## src/rtl/instr_fetch_buffer.sv

```systemverilog
// Word-granular instruction prefetch queue: fetches aligned 64-bit pairs from local store
// and presents the two oldest 32-bit words to the dual-issue decode stage.
module instr_fetch_buffer #(
    parameter int               WORD         = 32,
    parameter int               DEPTH        = 8,
    parameter int               LS_ADDR_BITS = 18,
    parameter logic [WORD-1:0]  RESET_PC     = {WORD{1'b0}}
) (
    input  logic                      i_clk,
    input  logic                      i_reset,
    output logic                      o_imem_req,
    output logic [WORD-1:0]           o_imem_addr,
    input  logic [63:0]               i_imem_rdata,
    input  logic [1:0]                i_consume,
    input  logic                      i_branch_taken,
    input  logic [WORD-1:0]           i_branch_target,
    output logic [WORD-1:0]           o_instr1,
    output logic [WORD-1:0]           o_instr2,
    output logic [WORD-1:0]           o_pc1,
    output logic                      o_valid1,
    output logic                      o_valid2,
    output logic [$clog2(DEPTH):0]    o_count
);

    localparam int PW = $clog2(DEPTH);
    localparam int CW = PW + 1;
    localparam int LA = LS_ADDR_BITS;
    localparam logic [CW+1:0] DEPTH_C   = (CW+2)'(DEPTH);
    localparam logic [LA-1:0] PAIR_STEP = {{(LA-4){1'b0}}, 4'b1000};
    localparam logic [WORD-1:0] WORD_STEP = {{(WORD-3){1'b0}}, 3'b100};

    logic [WORD-1:0] r_word [DEPTH];
    logic [WORD-1:0] r_pc   [DEPTH];
    logic [PW-1:0]   r_head;
    logic [PW-1:0]   r_tail;
    logic [CW-1:0]   r_count;
    logic [LA-1:0]   r_fetch_pc;
    logic [LA-1:0]   r_resp_base;
    logic            r_skip_first;
    logic            r_inflight;
    logic            r_discard;

    logic [CW+1:0]   w_demand;
    logic            w_req;
    logic            w_resp;
    logic [1:0]      w_push_n;
    logic [1:0]      w_cons;
    logic [1:0]      w_pop_n;
    logic [PW-1:0]   w_head_nx1;
    logic [PW-1:0]   w_tail_nx1;
    logic [WORD-1:0] w_base_pc;
    logic [WORD-1:0] w_word0;
    logic [WORD-1:0] w_word1;
    logic            w_unused_bits;

    assign w_unused_bits = ^{i_branch_target[WORD-1:LA], i_branch_target[1:0]};

    // Request decision and per-cycle push/pop amounts.
    always_comb begin
        w_demand   = {2'b00, r_count}
                   + (r_inflight ? {{(CW-1){1'b0}}, 3'b100} : {{(CW-1){1'b0}}, 3'b010});
        w_req      = 1'b0;
        w_push_n   = 2'd0;
        w_cons     = i_consume;
        w_pop_n    = 2'd0;
        w_resp     = r_inflight & ~r_discard;
        w_word0    = WORD'(i_imem_rdata[63:32]);
        w_word1    = WORD'(i_imem_rdata[31:0]);
        w_base_pc  = WORD'(r_resp_base);
        w_head_nx1 = r_head + PW'(1'b1);
        w_tail_nx1 = r_tail + PW'(1'b1);
        // Room is reserved for the pair still in flight; same-cycle consume is not credited.
        if (!i_reset && !i_branch_taken && (w_demand <= DEPTH_C)) begin
            w_req = 1'b1;
        end else begin
            w_req = 1'b0;
        end
        if (!w_resp) begin
            w_push_n = 2'd0;
        end else if (r_skip_first) begin
            w_push_n = 2'd1;
        end else begin
            w_push_n = 2'd2;
        end
        if (i_consume > 2'd2) begin
            w_cons = 2'd2;
        end else begin
            w_cons = i_consume;
        end
        if ({{(CW-2){1'b0}}, w_cons} > r_count) begin
            w_pop_n = r_count[1:0];
        end else begin
            w_pop_n = w_cons;
        end
    end

    // Queue storage writes; entries beyond count are never observed, so no reset is needed.
    always_ff @(posedge i_clk) begin
        if (w_push_n == 2'd1) begin
            r_word[r_tail] <= w_word1;
            r_pc[r_tail]   <= w_base_pc + WORD_STEP;
        end else if (w_push_n == 2'd2) begin
            r_word[r_tail]     <= w_word0;
            r_pc[r_tail]       <= w_base_pc;
            r_word[w_tail_nx1] <= w_word1;
            r_pc[w_tail_nx1]   <= w_base_pc + WORD_STEP;
        end
    end

    // Pointer, count and fetch-control state; redirect outranks push and pop.
    always_ff @(posedge i_clk) begin
        if (i_reset) begin
            r_head       <= '0;
            r_tail       <= '0;
            r_count      <= '0;
            r_fetch_pc   <= {RESET_PC[LA-1:3], 3'b000};
            r_resp_base  <= '0;
            r_skip_first <= RESET_PC[2];
            r_inflight   <= 1'b0;
            r_discard    <= 1'b0;
        end else if (i_branch_taken) begin
            r_head       <= '0;
            r_tail       <= '0;
            r_count      <= '0;
            r_fetch_pc   <= {i_branch_target[LA-1:3], 3'b000};
            r_skip_first <= i_branch_target[2];
            r_inflight   <= w_req;
            r_discard    <= w_req;
        end else begin
            r_inflight <= w_req;
            r_discard  <= 1'b0;
            if (w_req) begin
                r_fetch_pc  <= r_fetch_pc + PAIR_STEP;
                r_resp_base <= r_fetch_pc;
            end
            if (w_resp && r_skip_first) begin
                r_skip_first <= 1'b0;
            end
            r_head  <= r_head + PW'(w_pop_n);
            r_tail  <= r_tail + PW'(w_push_n);
            r_count <= r_count + CW'(w_push_n) - CW'(w_pop_n);
        end
    end

    // Issue-pair view of the queue head and the memory request port.
    always_comb begin
        o_valid1    = |r_count;
        o_valid2    = (r_count > {{(CW-1){1'b0}}, 1'b1});
        o_count     = r_count;
        o_imem_req  = w_req;
        o_imem_addr = {WORD{1'b0}};
        o_instr1    = {WORD{1'b0}};
        o_pc1       = {WORD{1'b0}};
        o_instr2    = {WORD{1'b0}};
        if (w_req) begin
            o_imem_addr = WORD'(r_fetch_pc);
        end else begin
            o_imem_addr = {WORD{1'b0}};
        end
        if (o_valid1) begin
            o_instr1 = r_word[r_head];
            o_pc1    = r_pc[r_head];
        end else begin
            o_instr1 = {WORD{1'b0}};
            o_pc1    = {WORD{1'b0}};
        end
        if (o_valid2) begin
            o_instr2 = r_word[w_head_nx1];
        end else begin
            o_instr2 = {WORD{1'b0}};
        end
    end

endmodule

```

## config.mk

```make
export PLATFORM = ihp-sg13g2
export DESIGN_NAME = instr_fetch_buffer
export DESIGN_NICKNAME = d
export VERILOG_FILES = /design/src/rtl/instr_fetch_buffer.sv
export SDC_FILE = /design/constraint.sdc
export NUM_CORES = 1
export LEC_CHECK = 0
export BUFFER_PORTS_ARGS = -buffer_cell sg13g2_buf_2
export CAP_MARGIN = 20
export CELL_PAD_IN_SITES_DETAIL_PLACEMENT = 0
export CELL_PAD_IN_SITES_GLOBAL_PLACEMENT = 1
export CORE_ASPECT_RATIO = 1.75
export CORE_UTILIZATION = 42
export CTS_BUF_LIST = sg13g2_buf_8
export CTS_CLUSTER_SIZE = 8
export DETAILED_ROUTE_END_ITERATION = 8
export HOLD_SLACK_MARGIN = 0.15
export PLACE_DENSITY_LB_ADDON = 0.1
export SYNTH_ARGS = -nofsm -noshare
export SYNTH_HDL_FRONTEND = slang
export SYNTH_SLANG_ARGS = --single-unit
```

## constraint.sdc

```tcl
create_clock -name i_clk -period 1.6 [get_ports i_clk]
set_input_delay 0.48 -clock i_clk [delete_from_list [all_inputs] [get_ports i_clk]]
set_output_delay 0.48 -clock i_clk [all_outputs]
set_load 0.02 [all_outputs]
```

* Word-level counts from Yosys, hierarchy flattened
Memories as Yosys holds them, arrays and structs flattened. A register that Yosys moved wholly into a read port is not among the register bits. Index checks and enable logic that the tools add are counted.
Storage, ports and cells: memory bits (writable) 408, flip-flop bits (word level) 49, output and inout port bits 135, input port bits 101, logic and storage cells 65, memories 2
Memory list:
- r_word | words 8, width 32, read ports 2, clocked after Yosys merged registers in 1, wr ports 2, RTL line 32 | logic [WORD-1:0] r_word [DEPTH];
- r_pc | words 8, width 19, read ports 1, clocked after Yosys merged registers in 1, wr ports 2, RTL line 33 | logic [WORD-1:0] r_pc [DEPTH];
Operators by class: $lt $le $gt $ge 4, reduce and logical (&&, ||, !) cells 11, eq/ne operators 2, mux-type cells 23, bitwise logic cells 5, $add $sub $neg 9
Operators by type and width (count):
- 32-bit two-way mux | 4
- 18-bit two-way mux | 3
- 18-bit by 3-bit adder with 19-bit output (second input constant) | 1
- 19-bit two-way mux | 1
- 18-bit by 4-bit adder with 18-bit output (second input constant) | 1
- 3-bit two-way mux | 3
- 1-bit two-way mux | 8
- 2-bit two-way mux | 4
- 3-bit by 1-bit adder with 3-bit output (second input constant) | 2
- 3-bit by 2-bit adder with 3-bit output | 2
- 4-bit by 3-bit adder with 5-bit output | 1
- 5-bit by 4-bit less-or-equal comparator with 1-bit output (second input constant) | 1
- 4-bit by 2-bit adder with 4-bit output | 1
- 2-bit by 4-bit greater-than comparator with 1-bit output | 1
- 4-bit by 1-bit greater-than comparator with 1-bit output (second input constant) | 1
- 2-bit nonzero test | 2
- 2-bit OR reduction | 2
- 4-bit OR reduction | 1
- 4-bit by 2-bit subtractor with 4-bit output | 1
- 1-bit logical AND | 3
- 2-bit by 1-bit equality test with 1-bit output (second input constant) | 1
- 2-bit equality test (second input constant) | 1
- 2-bit greater-than comparator (second input constant) | 1
- 1-bit logical NOT | 2
- 4 further kinds | 6

* Logic depth before layout (Yosys ltp)
Gate-level depths: netlist of the first run.
word-level depth 8, mapped depth 10, mapped depth without buffers 8

* Worst setup path before layout of the first run
Ideal clock, no wire load.
path kind input to output, from in i_branch_taken, to out o_imem_addr[13], arrival time 1242 ps, path slack -122 ps, stages 9, buffers on the path 3, cell sequence buf_2 or2_1 nor2_2 nand2_1 buf_4 inv_8 buf_2 nand2_1 inv_1
On the way: longest elaborated chain between the ends 5
RTL lines:
- from (decl) | RTL line 15 | input logic i_branch_taken,
- 1-bit logical NOT | RTL line 73 | if (!i_reset && !i_branch_taken && (w_demand <= DEPTH_C)) begin
- 1-bit logical AND (2 in series) | RTL line 73
- 1-bit two-way mux | RTL line 73
- via o_imem_req | RTL line 11 | output logic o_imem_req,
- 18-bit two-way mux | RTL line 155 | if (w_req) begin
- to (decl) | RTL line 12 | output logic [WORD-1:0] o_imem_addr,
The timed path passes the listed nets, and every way through them passes these cells.

* Final worst setup path of the first run
from reg r_head[1], to out o_instr2[2]
On the way: longest elaborated chain between the ends 3
RTL lines:
- from (decl) | RTL line 34 | logic [PW-1:0] r_head;
- from (signal assigned) | RTL line 139 | r_head <= r_head + PW'(w_pop_n);
- 3-bit by 1-bit adder with 3-bit output | RTL line 70 | w_head_nx1 = r_head + PW'(1'b1);
- memory 8 x 32 bit
- 32-bit two-way mux | RTL line 167 | if (o_valid2) begin
- to (decl) | RTL line 18 | output logic [WORD-1:0] o_instr2,
No other way between the ends.

==> run summary, run 1 <==
### Final layout
* fraction of final layout cells with drive strength greater than 1: 19.7%
* Seq. cell area: 0.0209 mm²
* area grow syn2layout: 25.2%
* Antenna Cells: 0
* final core utilization: 53.2%
* multi-input logic area: 0.0216 mm²
* number of nets in the finished design: 3667
* number of fill cells in the layout: 6063

### Timing
* count of pins over their slew limit: 0
* Period minus WS final: 1.96 ns
* RSZ-0062 raised after global routing: true
* pins over their fanout limit: 0
* Slew @ Worst Pin: 0.287 ns
* Final Cycle Share: 123%
* Final setup viols: 97
* Max Fclk: 509 MHz
* final worst slack: -0.365 ns
* setup skew after layout: 0.0107 ns
* Max transition margin: 88.5%
* endpoints failing hold: 0
* aggregate negative setup slack: -23.39 ns

### Floorplan
* area enclosed by the die boundary: 0.133 mm²
* Initial Util: 42.5%
* die height: 470 µm
* width of the die: 284 µm
* Std-Cell Rows: 114
* tapcells inserted: 0
* area inside the core boundary: 0.107 mm²
* IO Count: 236

### Setup path
* CP Data Arrival Time: 1.48 ns
* largest delay contributor family on the critical path: buffers and inverters
* Critical Path Fanout Max: 8
* most prevalent standard cell on the critical path: sg13g2_buf_8
* Crit-path slowest cell: sg13g2_mux4_1
* sum of buffers and inverters on the critical path: 3
* Worst setup SP type: flip-flop
* endpoint kind of the worst setup timing path: output pin
* cell breakdown of the critical path: buf_16 -> nand2_2 -> xnor2_1 -> buf_8 -> mux4_1 -> nor2_2 -> buf_8
* data required time of the worst path: 1.12 ns
* Worst path max stage delay: 0.29 ns
* critical path class: reg2out

### Routing
* wire length after detailed routing: 111 mm
* Detailed Route Iter0 Violations: 1158
* routed vias/inst: 5.94
* number of detailed-route iterations in the first pass: 5
* DRC Markers: 0
* antenna viol nets, final: 0
* drt wl/cell: 31.0 µm
* routed vias: 21200

### Synth
* cell area after synthesis: 0.0454 mm²
* total of flip-flops plus latches after synthesis: 427
* yosys warns: 1
* flip-flop cell with the highest count after synthesis: sg13g2_dfrbpq_1
* cell type with the largest total area after synthesis: sg13g2_dfrbpq_1
* post-synthesis average cell area: 16.8 µm²
* portion of synthesized cell area occupied by the leading cell type: 46.0%
* fraction of the yosys area taken by sequential cells: 46.0%
* cells taking the most area after synthesis: sg13g2_dfrbpq_1, sg13g2_a21oi_1, sg13g2_mux4_1
* post-synth cell types: 39
* number of standard cells after synthesis: 2698

### Power
* switching power: 4.68 mW
* portion of total power attributed to sequential cells: 62.9%
* static leakage power: 3490 nW
* IR drop worst, VDD: 7630 µV
* cell-internal power: 19.2 mW
* clock share of power: 24.2%
* part of the total power dissipated in combinational logic: 12.8%
* Power Density: 420 mW/mm²
* Sw Share: 19.6%

### Worst hold path
* min-delay worst type: reg2reg

### Clock tree
* root cell of the clock tree: sg13g2_buf_8
* CTS sink count: 427
* maximum clock insertion buffer count: 3
* TritonCTS clock tree: built
* Hold-fix buffers, CTS: 0
* CTS HTree Levels: 3
* total clock buffers created by CTS: 63
* Clock Pin Slew Worst Setup and Hold Paths: 0.04 ns
* Clock Latency Late Sink: 0.34 ns

### Job
* number of max-capacitance violations reported: 0

### Global route
* wire length of the first global-routing pass: 164 mm
* number of antenna violations at the first check in global routing: 1
* leftover overflow at the end of global routing: 0
* largest net degree at the start of global routing: 9
* global-route usage over all layers: 10.7%
* via count of the first global-routing pass: 21400

### Placed design
* final RePlAce weighted congestion: 0.501
* placed wire-length estimate: 87.4 mm
* number of port buffers: 186

### Run status
* violated checks: setup timing
* outcome: finished, violations left

==> worst register-to-register path, stage delays in order, from the launching register on <==
cell	delay (ns)
sg13g2_dfrbpq_1	0.24
sg13g2_nor2b_2	0.18
sg13g2_and2_1	0.15
sg13g2_nand2b_1	0.14
sg13g2_buf_4	0.19
sg13g2_buf_4	0.18
sg13g2_mux2_1	0.20
sg13g2_mux2_1	0.12
==> area by class of cell <==
class	count	share of cell area, %
sequential	427	36.8
clock inverter	1	0.0191
multi-input combinational	1870	38.0
timing repair buffer	673	15.8
tie	461	5.88
clock buffer	65	2.70
inverter	70	0.785
==> path summary, 6_finish.rpt <==
check                 from       endpoint  slack (ns)  depth (start not counted)
min reg2reg  r_word[1][13]  r_word[1][13]        0.29                          2
max              r_head[1]    o_instr2[2]       -0.36                          7
max reg2reg      r_tail[2]  r_word[5][11]        0.09                          7
min          r_word[1][13]  r_word[1][13]        0.29                          2
==> cells by family (layout without fill, tap and decap cells) <==
group	after synthesis	after routing	share of synthesized area, %
buf+inv	399	809	7.84
compound gates	668	668	13.6
mux	295	295	16.1
other cells	2	461	0.0319
flops	427	427	46.0
simple gates	898	898	16.0
xor+xnor	9	9	0.287
==> sequential cells by signal, summed over array words and instances, names as in the netlist <==
register	flops
o_count	4
r_fetch_pc	15
r_discard	1
r_inflight	1
r_pc	128
r_word	256
r_head	3
r_skip_first	1
r_tail	3
r_resp_base	15
==> layer usage <==
metal | GRT usage, % | up-vias | part of all wire (%) | wire (µm)
Metal2 | 28.9 | 9811 | 58 | 64300
Metal1 | - | 11000 | - | -
Metal3 | 15.1 | 433 | 39 | 43400
Metal4 | 0.0732 | 0 | 2.7 | 2980
Metal5 | 0 | - | 0 | 0
==> metrics by stage <==
step | setup WS [ns] | cells | cell area (µm²) | power (mW) | hold WS, ns
3_3_place_gp | -0.0939 | 3476 | 52600 | 17.8 | 0.274
6_report | -0.365 | 3567 | 56900 | 23.9 | 0.286
2_1_floorplan | -0.0231 | 3157 | 48900 | 17.0 | 0.260
5_1_grt | -0.500 | 3567 | 56900 | 24.7 | 0.264
3_5_place_dp | -0.108 | 3477 | 52600 | 17.9 | 0.275
4_1_cts | -0.420 | 3558 | 55700 | 23.8 | 0.278
==> synthesized netlist by cell type, drive strengths merged (33+ instances only) <==
cell type,number
a21oi,473
dfrbpq,427
nor2,389
buf,329
mux2,196
nand2,189
o21ai,140
nor2b,120
mux4,99
inv,70
nand2b,68
nand3,66
a22oi,47
or3,33
==> timing repair <==
| action | 4_1_cts | 5_1_grt |
|---|---|---|
| resized for setup | 213 | 140 |
| setup endpoints to repair | 105 | 178 |
| setup buffers | 15 | 13 |
| pin swaps | 13 | 31 |
==> power groups by stage <==
| stage | Combinational, mW | Clock (mW) | Sequential (mW) |
|---|---|---|---|
| 2_1_floorplan | 1.95 | 0 | 15.0 |
| 3_3_place_gp | 2.68 | 0 | 15.2 |
| 3_5_place_dp | 2.73 | 0 | 15.2 |
| 4_1_cts | 2.94 | 5.88 | 15.0 |
| 5_1_grt | 3.35 | 6.25 | 15.1 |
| 6_report | 3.07 | 5.79 | 15.0 |
==> cell usage in the layout, fill, tap and decap left out, types with 95 or more instances in the layout <==
cell type	instances
sg13g2_tiehi	427
sg13g2_dfrbpq_1	423
sg13g2_a21oi_1	418
sg13g2_nor2_1	344
sg13g2_buf_1	230
sg13g2_buf_8	219
sg13g2_buf_2	212
sg13g2_mux2_1	196
sg13g2_nand2_1	155
sg13g2_o21ai_1	140
sg13g2_mux4_1	99
sg13g2_nor2b_1	95
No activity file was read; power rests on OpenSTA's default activity.
==> run 2, diff against run 1 <==
--- a/config.mk
+++ b/config.mk
@@ -11,7 +11,7 @@
 export CELL_PAD_IN_SITES_GLOBAL_PLACEMENT = 1
 export CORE_ASPECT_RATIO = 1.75
 export CORE_UTILIZATION = 42
-export CTS_BUF_LIST = sg13g2_buf_8
+export CTS_BUF_LIST = sg13g2_buf_4
 export CTS_CLUSTER_SIZE = 8
 export DETAILED_ROUTE_END_ITERATION = 8
 export HOLD_SLACK_MARGIN = 0.15
==> run summary, run 2 (synthesized netlist as in run 1, its figures left out) <==
### Floorplan
* die height: 470 µm
* width of the die: 284 µm
* tapcells inserted: 0
* Initial Util: 42.5%
* area enclosed by the die boundary: 0.133 mm²
* Std-Cell Rows: 114
* area inside the core boundary: 0.107 mm²
* IO Count: 236

### Final layout
* fraction of final layout cells with drive strength greater than 1: 20.4%
* Antenna Cells: 0
* most frequent cells in the layout: sg13g2_tiehi, sg13g2_dfrbpq_1, sg13g2_a21oi_1, sg13g2_nor2_1, sg13g2_buf_1
* number of nets in the finished design: 3737
* Most flops, register: r_word
* largest registers in the final layout: r_word (256), r_pc (128)
* number of fill cells in the layout: 6039
* most common library cell in the layout ignoring fill and taps: sg13g2_tiehi
* Largest register FFs: 256
* area grow syn2layout: 27.2%

### Setup path
* RR Startpoint: r_tail[2]
* Critical Path Fanout Max: 8
* Worst setup SP type: flip-flop
* worst reg2reg path depth: 7
* Worst path max stage delay: 0.25 ns
* cell breakdown of the critical path: buf_4 -> buf_8 -> buf_4 -> buf_8 -> nor2b_1 -> a21oi_2 -> mux4_1 -> nor2_2 -> buf_8
* data required time of the worst path: 1.12 ns
* critical path class: reg2out
* CP Data Arrival Time: 1.68 ns
* R2R Path End: r_word[5][11]
* Crit-path slowest cell: sg13g2_mux4_1
* register-to-register path setup slack: 0.08 ns
* endpoint kind of the worst setup timing path: output pin
* most prevalent standard cell on the critical path: sg13g2_buf_8

### Clock tree
* total clock buffers created by CTS: 91
* Clock Latency Late Sink: 0.51 ns
* Clock Pin Slew Worst Setup and Hold Paths: 0.05 ns
* maximum clock insertion buffer count: 3
* root cell of the clock tree: sg13g2_buf_4
* TritonCTS clock tree: built
* CTS sink count: 427
* CTS HTree Levels: 4

### Placed design
* final RePlAce weighted congestion: 0.501
* placed wire-length estimate: 87.4 mm
* number of port buffers: 186
* pre-CTS setup slack: -0.108 ns

### Run status
* outcome: finished, violations left
* violated checks: fanout limit, setup timing

### Timing
* count of pins over their slew limit: 0
* Max Fclk: 463 MHz
* final worst slack: -0.558 ns
* Max transition margin: 88.5%
* Final setup viols: 98
* Period minus WS final: 2.16 ns
* Slew @ Worst Pin: 0.288 ns
* Final Cycle Share: 135%
* setup skew after layout: 0.0285 ns
* RSZ-0062 raised after global routing: true
* endpoints failing hold: 0
* pins over their fanout limit: 1

### Routing
* number of detailed-route iterations in the first pass: 5
* routed vias/inst: 5.88
* Detailed Route Iter0 Violations: 1186
* antenna viol nets, final: 0
* wire length after detailed routing: 112 mm
* routed vias: 21600
* drt wl/cell: 30.4 µm
* DRC Markers: 0

### Worst hold path
* Hold Path Sink: r_word[4][0]
* hold path start: i_imem_rdata[0]
* min-delay worst type: in2reg
* hold path cells: 3

### Job
* number of max-capacitance violations reported: 0

### Global route
* wire length of the first global-routing pass: 165 mm
* largest net degree at the start of global routing: 17
* global-route usage over all layers: 10.8%
* leftover overflow at the end of global routing: 0
* via count of the first global-routing pass: 21600
* number of antenna violations at the first check in global routing: 1

### Power
* Power Density: 403 mW/mm²
* static leakage power: 3430 nW
* IR drop worst, VDD: 11300 µV
* Overall Power: 23.3 mW

run 2: worst max-delay path by stage:
stage,slack (ns),endpoint,start
global placement,-0.09,o_imem_addr[3],i_branch_taken
global route,-0.71,o_instr1[13],r_head[1]
floorplan,-0.02,o_imem_addr[7],i_branch_taken
CTS,-0.60,o_instr2[2],r_head[1]
detailed placement,-0.11,r_fetch_pc[4],i_branch_taken
finish,-0.56,o_instr1[2],r_head[1]
run 2: repair_timing:
item / CTS / global route
hold endpoints to repair: 13 / 20
gates resized for setup: 205 / 171
setup endpoints to repair: 110 / 162
setup buffers: 13 / 29
hold buffers: 13 / 20
pin swaps: 16 / 33
run 2: metrics by stage:
stage,cells,cell area (µm²),utilization [%],hold WS (ns),setup TNS [ns]
floorplan,3157,48900,-,0.260,-0.235
global placement,3476,52600,49.2,0.274,-1.86
detailed placement,3477,52600,49.2,0.275,-3.16
CTS,3634,55900,52.3,0.152,-48.23
global route,3674,57800,54.1,0.151,-59.00
finish,3674,57800,54.1,0.209,-42.34
run 2: cell type report:
type	count	area, µm²	area share (%)
clock buffers	97	1410	2.44
clock inverters	34	207	0.358
inverters	70	446	0.772
multi-input cells	1870	21600	37.4
flip-flops and latches	427	20900	36.2
tie cells	461	3350	5.79
repair buffers	715	9860	17.0
run 2: worst max-delay path, delay by kind of cell, from the launching register on:
kind | cells | cell delay [ns]
and+or+nand+nor | 2 | 0.19
DFF | 1 | 0.22
muxes | 1 | 0.25
AOI/OAI and AO/OA | 1 | 0.06
buffers and inverters | 5 | 0.46
run 2: layer usage:
metal,GRT usage [%],share of wire [%],up-vias,wire length (µm)
Metal1,-,-,11100,-
Metal2,29.2,58,10000,65000
Metal3,15.2,39,431,43600
Metal4,0.0796,2.6,2,2880
Metal5,0,0.013,-,14
run 2: power breakdown:
part | internal (mW) | switching (mW)
sequential | 14.7 | 0.336
combinational | 1.60 | 1.58
clock | 2.30 | 2.80
total | 18.6 | 4.71
==> run 3, diff against run 2 <==
--- a/config.mk
+++ b/config.mk
@@ -16,6 +16,7 @@
 export DETAILED_ROUTE_END_ITERATION = 8
 export HOLD_SLACK_MARGIN = 0.15
 export PLACE_DENSITY_LB_ADDON = 0.1
+export RECOVER_POWER = 100
 export SYNTH_ARGS = -nofsm -noshare
 export SYNTH_HDL_FRONTEND = slang
 export SYNTH_SLANG_ARGS = --single-unit
==> run summary, run 3 (synthesized netlist as in run 1, its figures left out) <==
### Clock tree
* maximum clock insertion buffer count: 3
* CTS sink count: 427
* root cell of the clock tree: sg13g2_buf_4
* total clock buffers created by CTS: 91
* CTS HTree Levels: 4
* TritonCTS clock tree: built
* Clock Latency Late Sink: 0.50 ns
* Clock Pin Slew Worst Setup and Hold Paths: 0.05 ns

### Global route
* wire length of the first global-routing pass: 165 mm
* Metal4 track demand over resource: 0.0796%
* Top Usage Layer GRT: Metal2
* global-route track usage on Metal2: 29.2%
* number of antenna violations at the first check in global routing: 1
* via count of the first global-routing pass: 21600
* Metal3 usage in global routing: 15.2%
* largest net degree at the start of global routing: 17
* global-route usage over all layers: 10.8%
* leftover overflow at the end of global routing: 0

### Placed design
* final RePlAce weighted congestion: 0.501
* number of port buffers: 186
* dpl cell area: 0.0526 mm²
* placed wire-length estimate: 87.4 mm

### Setup path
* CP Data Arrival Time: 1.67 ns
* R2R Path End: r_word[3][14]
* largest delay contributor family on the critical path: buffers and inverters
* critical path class: reg2out
* last element of the critical path: o_instr1[2]
* register-to-register path setup slack: -0.07 ns
* worst setup path startpoint: r_head[1]
* Critical Path Fanout Max: 8
* data required time of the worst path: 1.12 ns
* endpoint kind of the worst setup timing path: output pin
* Crit-path slowest cell: sg13g2_mux4_1
* worst reg2reg path depth: 10
* RR Startpoint: r_inflight
* cell breakdown of the critical path: buf_4 -> buf_8 -> buf_4 -> buf_8 -> nor2b_1 -> a21oi_2 -> mux4_1 -> nor2_2 -> buf_8
* Worst setup SP type: flip-flop
* Worst path max stage delay: 0.25 ns
* most prevalent standard cell on the critical path: sg13g2_buf_8
* sum of buffers and inverters on the critical path: 5
* depth of the critical timing path with buffers and inverters included: 9

### Power
* static leakage power: 3440 nW
* Overall Power: 23.3 mW
* IR drop worst, VDD: 11400 µV
* Power Density: 404 mW/mm²

### Run status
* violated checks: fanout limit, setup timing
* outcome: finished, violations left

### Routing
* wire length after detailed routing: 111 mm
* Detailed Route Iter0 Violations: 1212
* antenna viol nets, final: 0
* routed vias/inst: 5.86
* drt wl/cell: 30.3 µm
* number of detailed-route iterations in the first pass: 5
* DRC Markers: 0
* routed vias: 21500

### Timing
* Final setup viols: 159
* count of pins over their slew limit: 0
* endpoints failing hold: 0
* Max transition margin: 87.0%
* Period minus WS final: 2.15 ns
* aggregate negative setup slack: -45.02 ns
* Worst Hold Slack: 0.212 ns
* RSZ-0062 raised after global routing: true
* final worst slack: -0.554 ns
* Final Cycle Share: 135%
* pins over their fanout limit: 1
* Slew @ Worst Pin: 0.326 ns
* setup skew after layout: 0.0262 ns
* Max Fclk: 464 MHz

### Job
* number of max-capacitance violations reported: 0

### Final layout
* most frequent cells in the layout: sg13g2_tiehi, sg13g2_dfrbpq_1, sg13g2_a21oi_1, sg13g2_nor2_1, sg13g2_buf_1
* Most flops, register: r_word
* fraction of final layout cells with drive strength greater than 1: 19.7%
* Antenna Cells: 0
* most common library cell in the layout ignoring fill and taps: sg13g2_tiehi
* area grow syn2layout: 26.7%
* number of nets in the finished design: 3737
* largest registers in the final layout: r_word (256), r_pc (128)
* Largest register FFs: 256
* final non-filler cell area: 0.0576 mm²

### Floorplan
* width of the die: 284 µm
* tapcells inserted: 0
* IO Count: 236
* die height: 470 µm
* Std-Cell Rows: 114
* area enclosed by the die boundary: 0.133 mm²
* Initial Util: 42.5%
* area inside the core boundary: 0.107 mm²

### Worst hold path
* min-delay worst type: in2reg

[run 3: cell types whose count changed in the layout (fill, tap and decap cells not counted), moves of 2 or more]
| cell | change |
|---|---|
| sg13g2_dfrbpq_1 | +2 |
| sg13g2_nor2_2 | -2 |
| sg13g2_nor2_1 | +2 |
| sg13g2_buf_4 | -6 |
| sg13g2_dfrbpq_2 | -2 |
| sg13g2_buf_8 | -11 |
| sg13g2_buf_2 | +2 |
| sg13g2_buf_1 | +15 |
[run 3: repair_timing]
action                                  4_1_cts  5_1_grt
endpoints found under the setup margin      110      162
hold endpoints to repair                     13       20
hold buffers                                 13       20
setup buffers                                13       29
pin swaps                                    16       33
resized for setup                           205      171
gates cloned                                  0        0
[run 3: through the flow]
step | setup WS (ns) | cells | utilization, %
6_report | -0.554 | 3674 | 53.8
5_1_grt | -0.705 | 3674 | 53.8
4_1_cts | -0.602 | 3634 | 52.3
3_5_place_dp | -0.108 | 3477 | 49.2
3_3_place_gp | -0.0939 | 3476 | 49.2
2_1_floorplan | -0.0231 | 3157 | -
[run 3: how the worst min path moves through the flow]
stage | to | startpoint | cells past startpoint | slack (ns)
detailed placement | r_word[1][21] | r_word[1][21] | 2 | 0.27
finish | r_word[4][0] | i_imem_rdata[0] | 3 | 0.21
global route | r_word[4][6] | i_imem_rdata[6] | 3 | 0.15
floorplan | r_word[1][0] | r_word[1][0] | 2 | 0.26
CTS | r_word[4][12] | i_imem_rdata[12] | 3 | 0.15
global placement | r_word[1][9] | r_word[1][9] | 2 | 0.27
[run 3: power by group]
group	total, mW	internal [mW]	switching (mW)
clock network	5.11	2.30	2.81
logic	3.16	1.58	1.57
registers	15.0	14.7	0.335
[run 3: metal layers]
layer	routed length, µm	part of all wire, %
Metal4	3010	2.7
Metal3	43600	39
Metal2	64900	58
Metal5	18	0.016
[run 3: area by class of cell]
cell class	instances	area, µm²
Clock buffer	97	1410
Clock inverter	34	207
Fill cell	6071	49400
Inverter	70	446
Multi-Input combinational cell	1870	21600
Sequential cell	427	20900
Tie cell	461	3350
Timing Repair Buffer	715	9640
[run 3: tightest hold or removal path, stage by stage]
cell and delay (ns):
sg13g2_buf_2 0.07, sg13g2_nand3_1 0.04, sg13g2_nand3_1 0.08
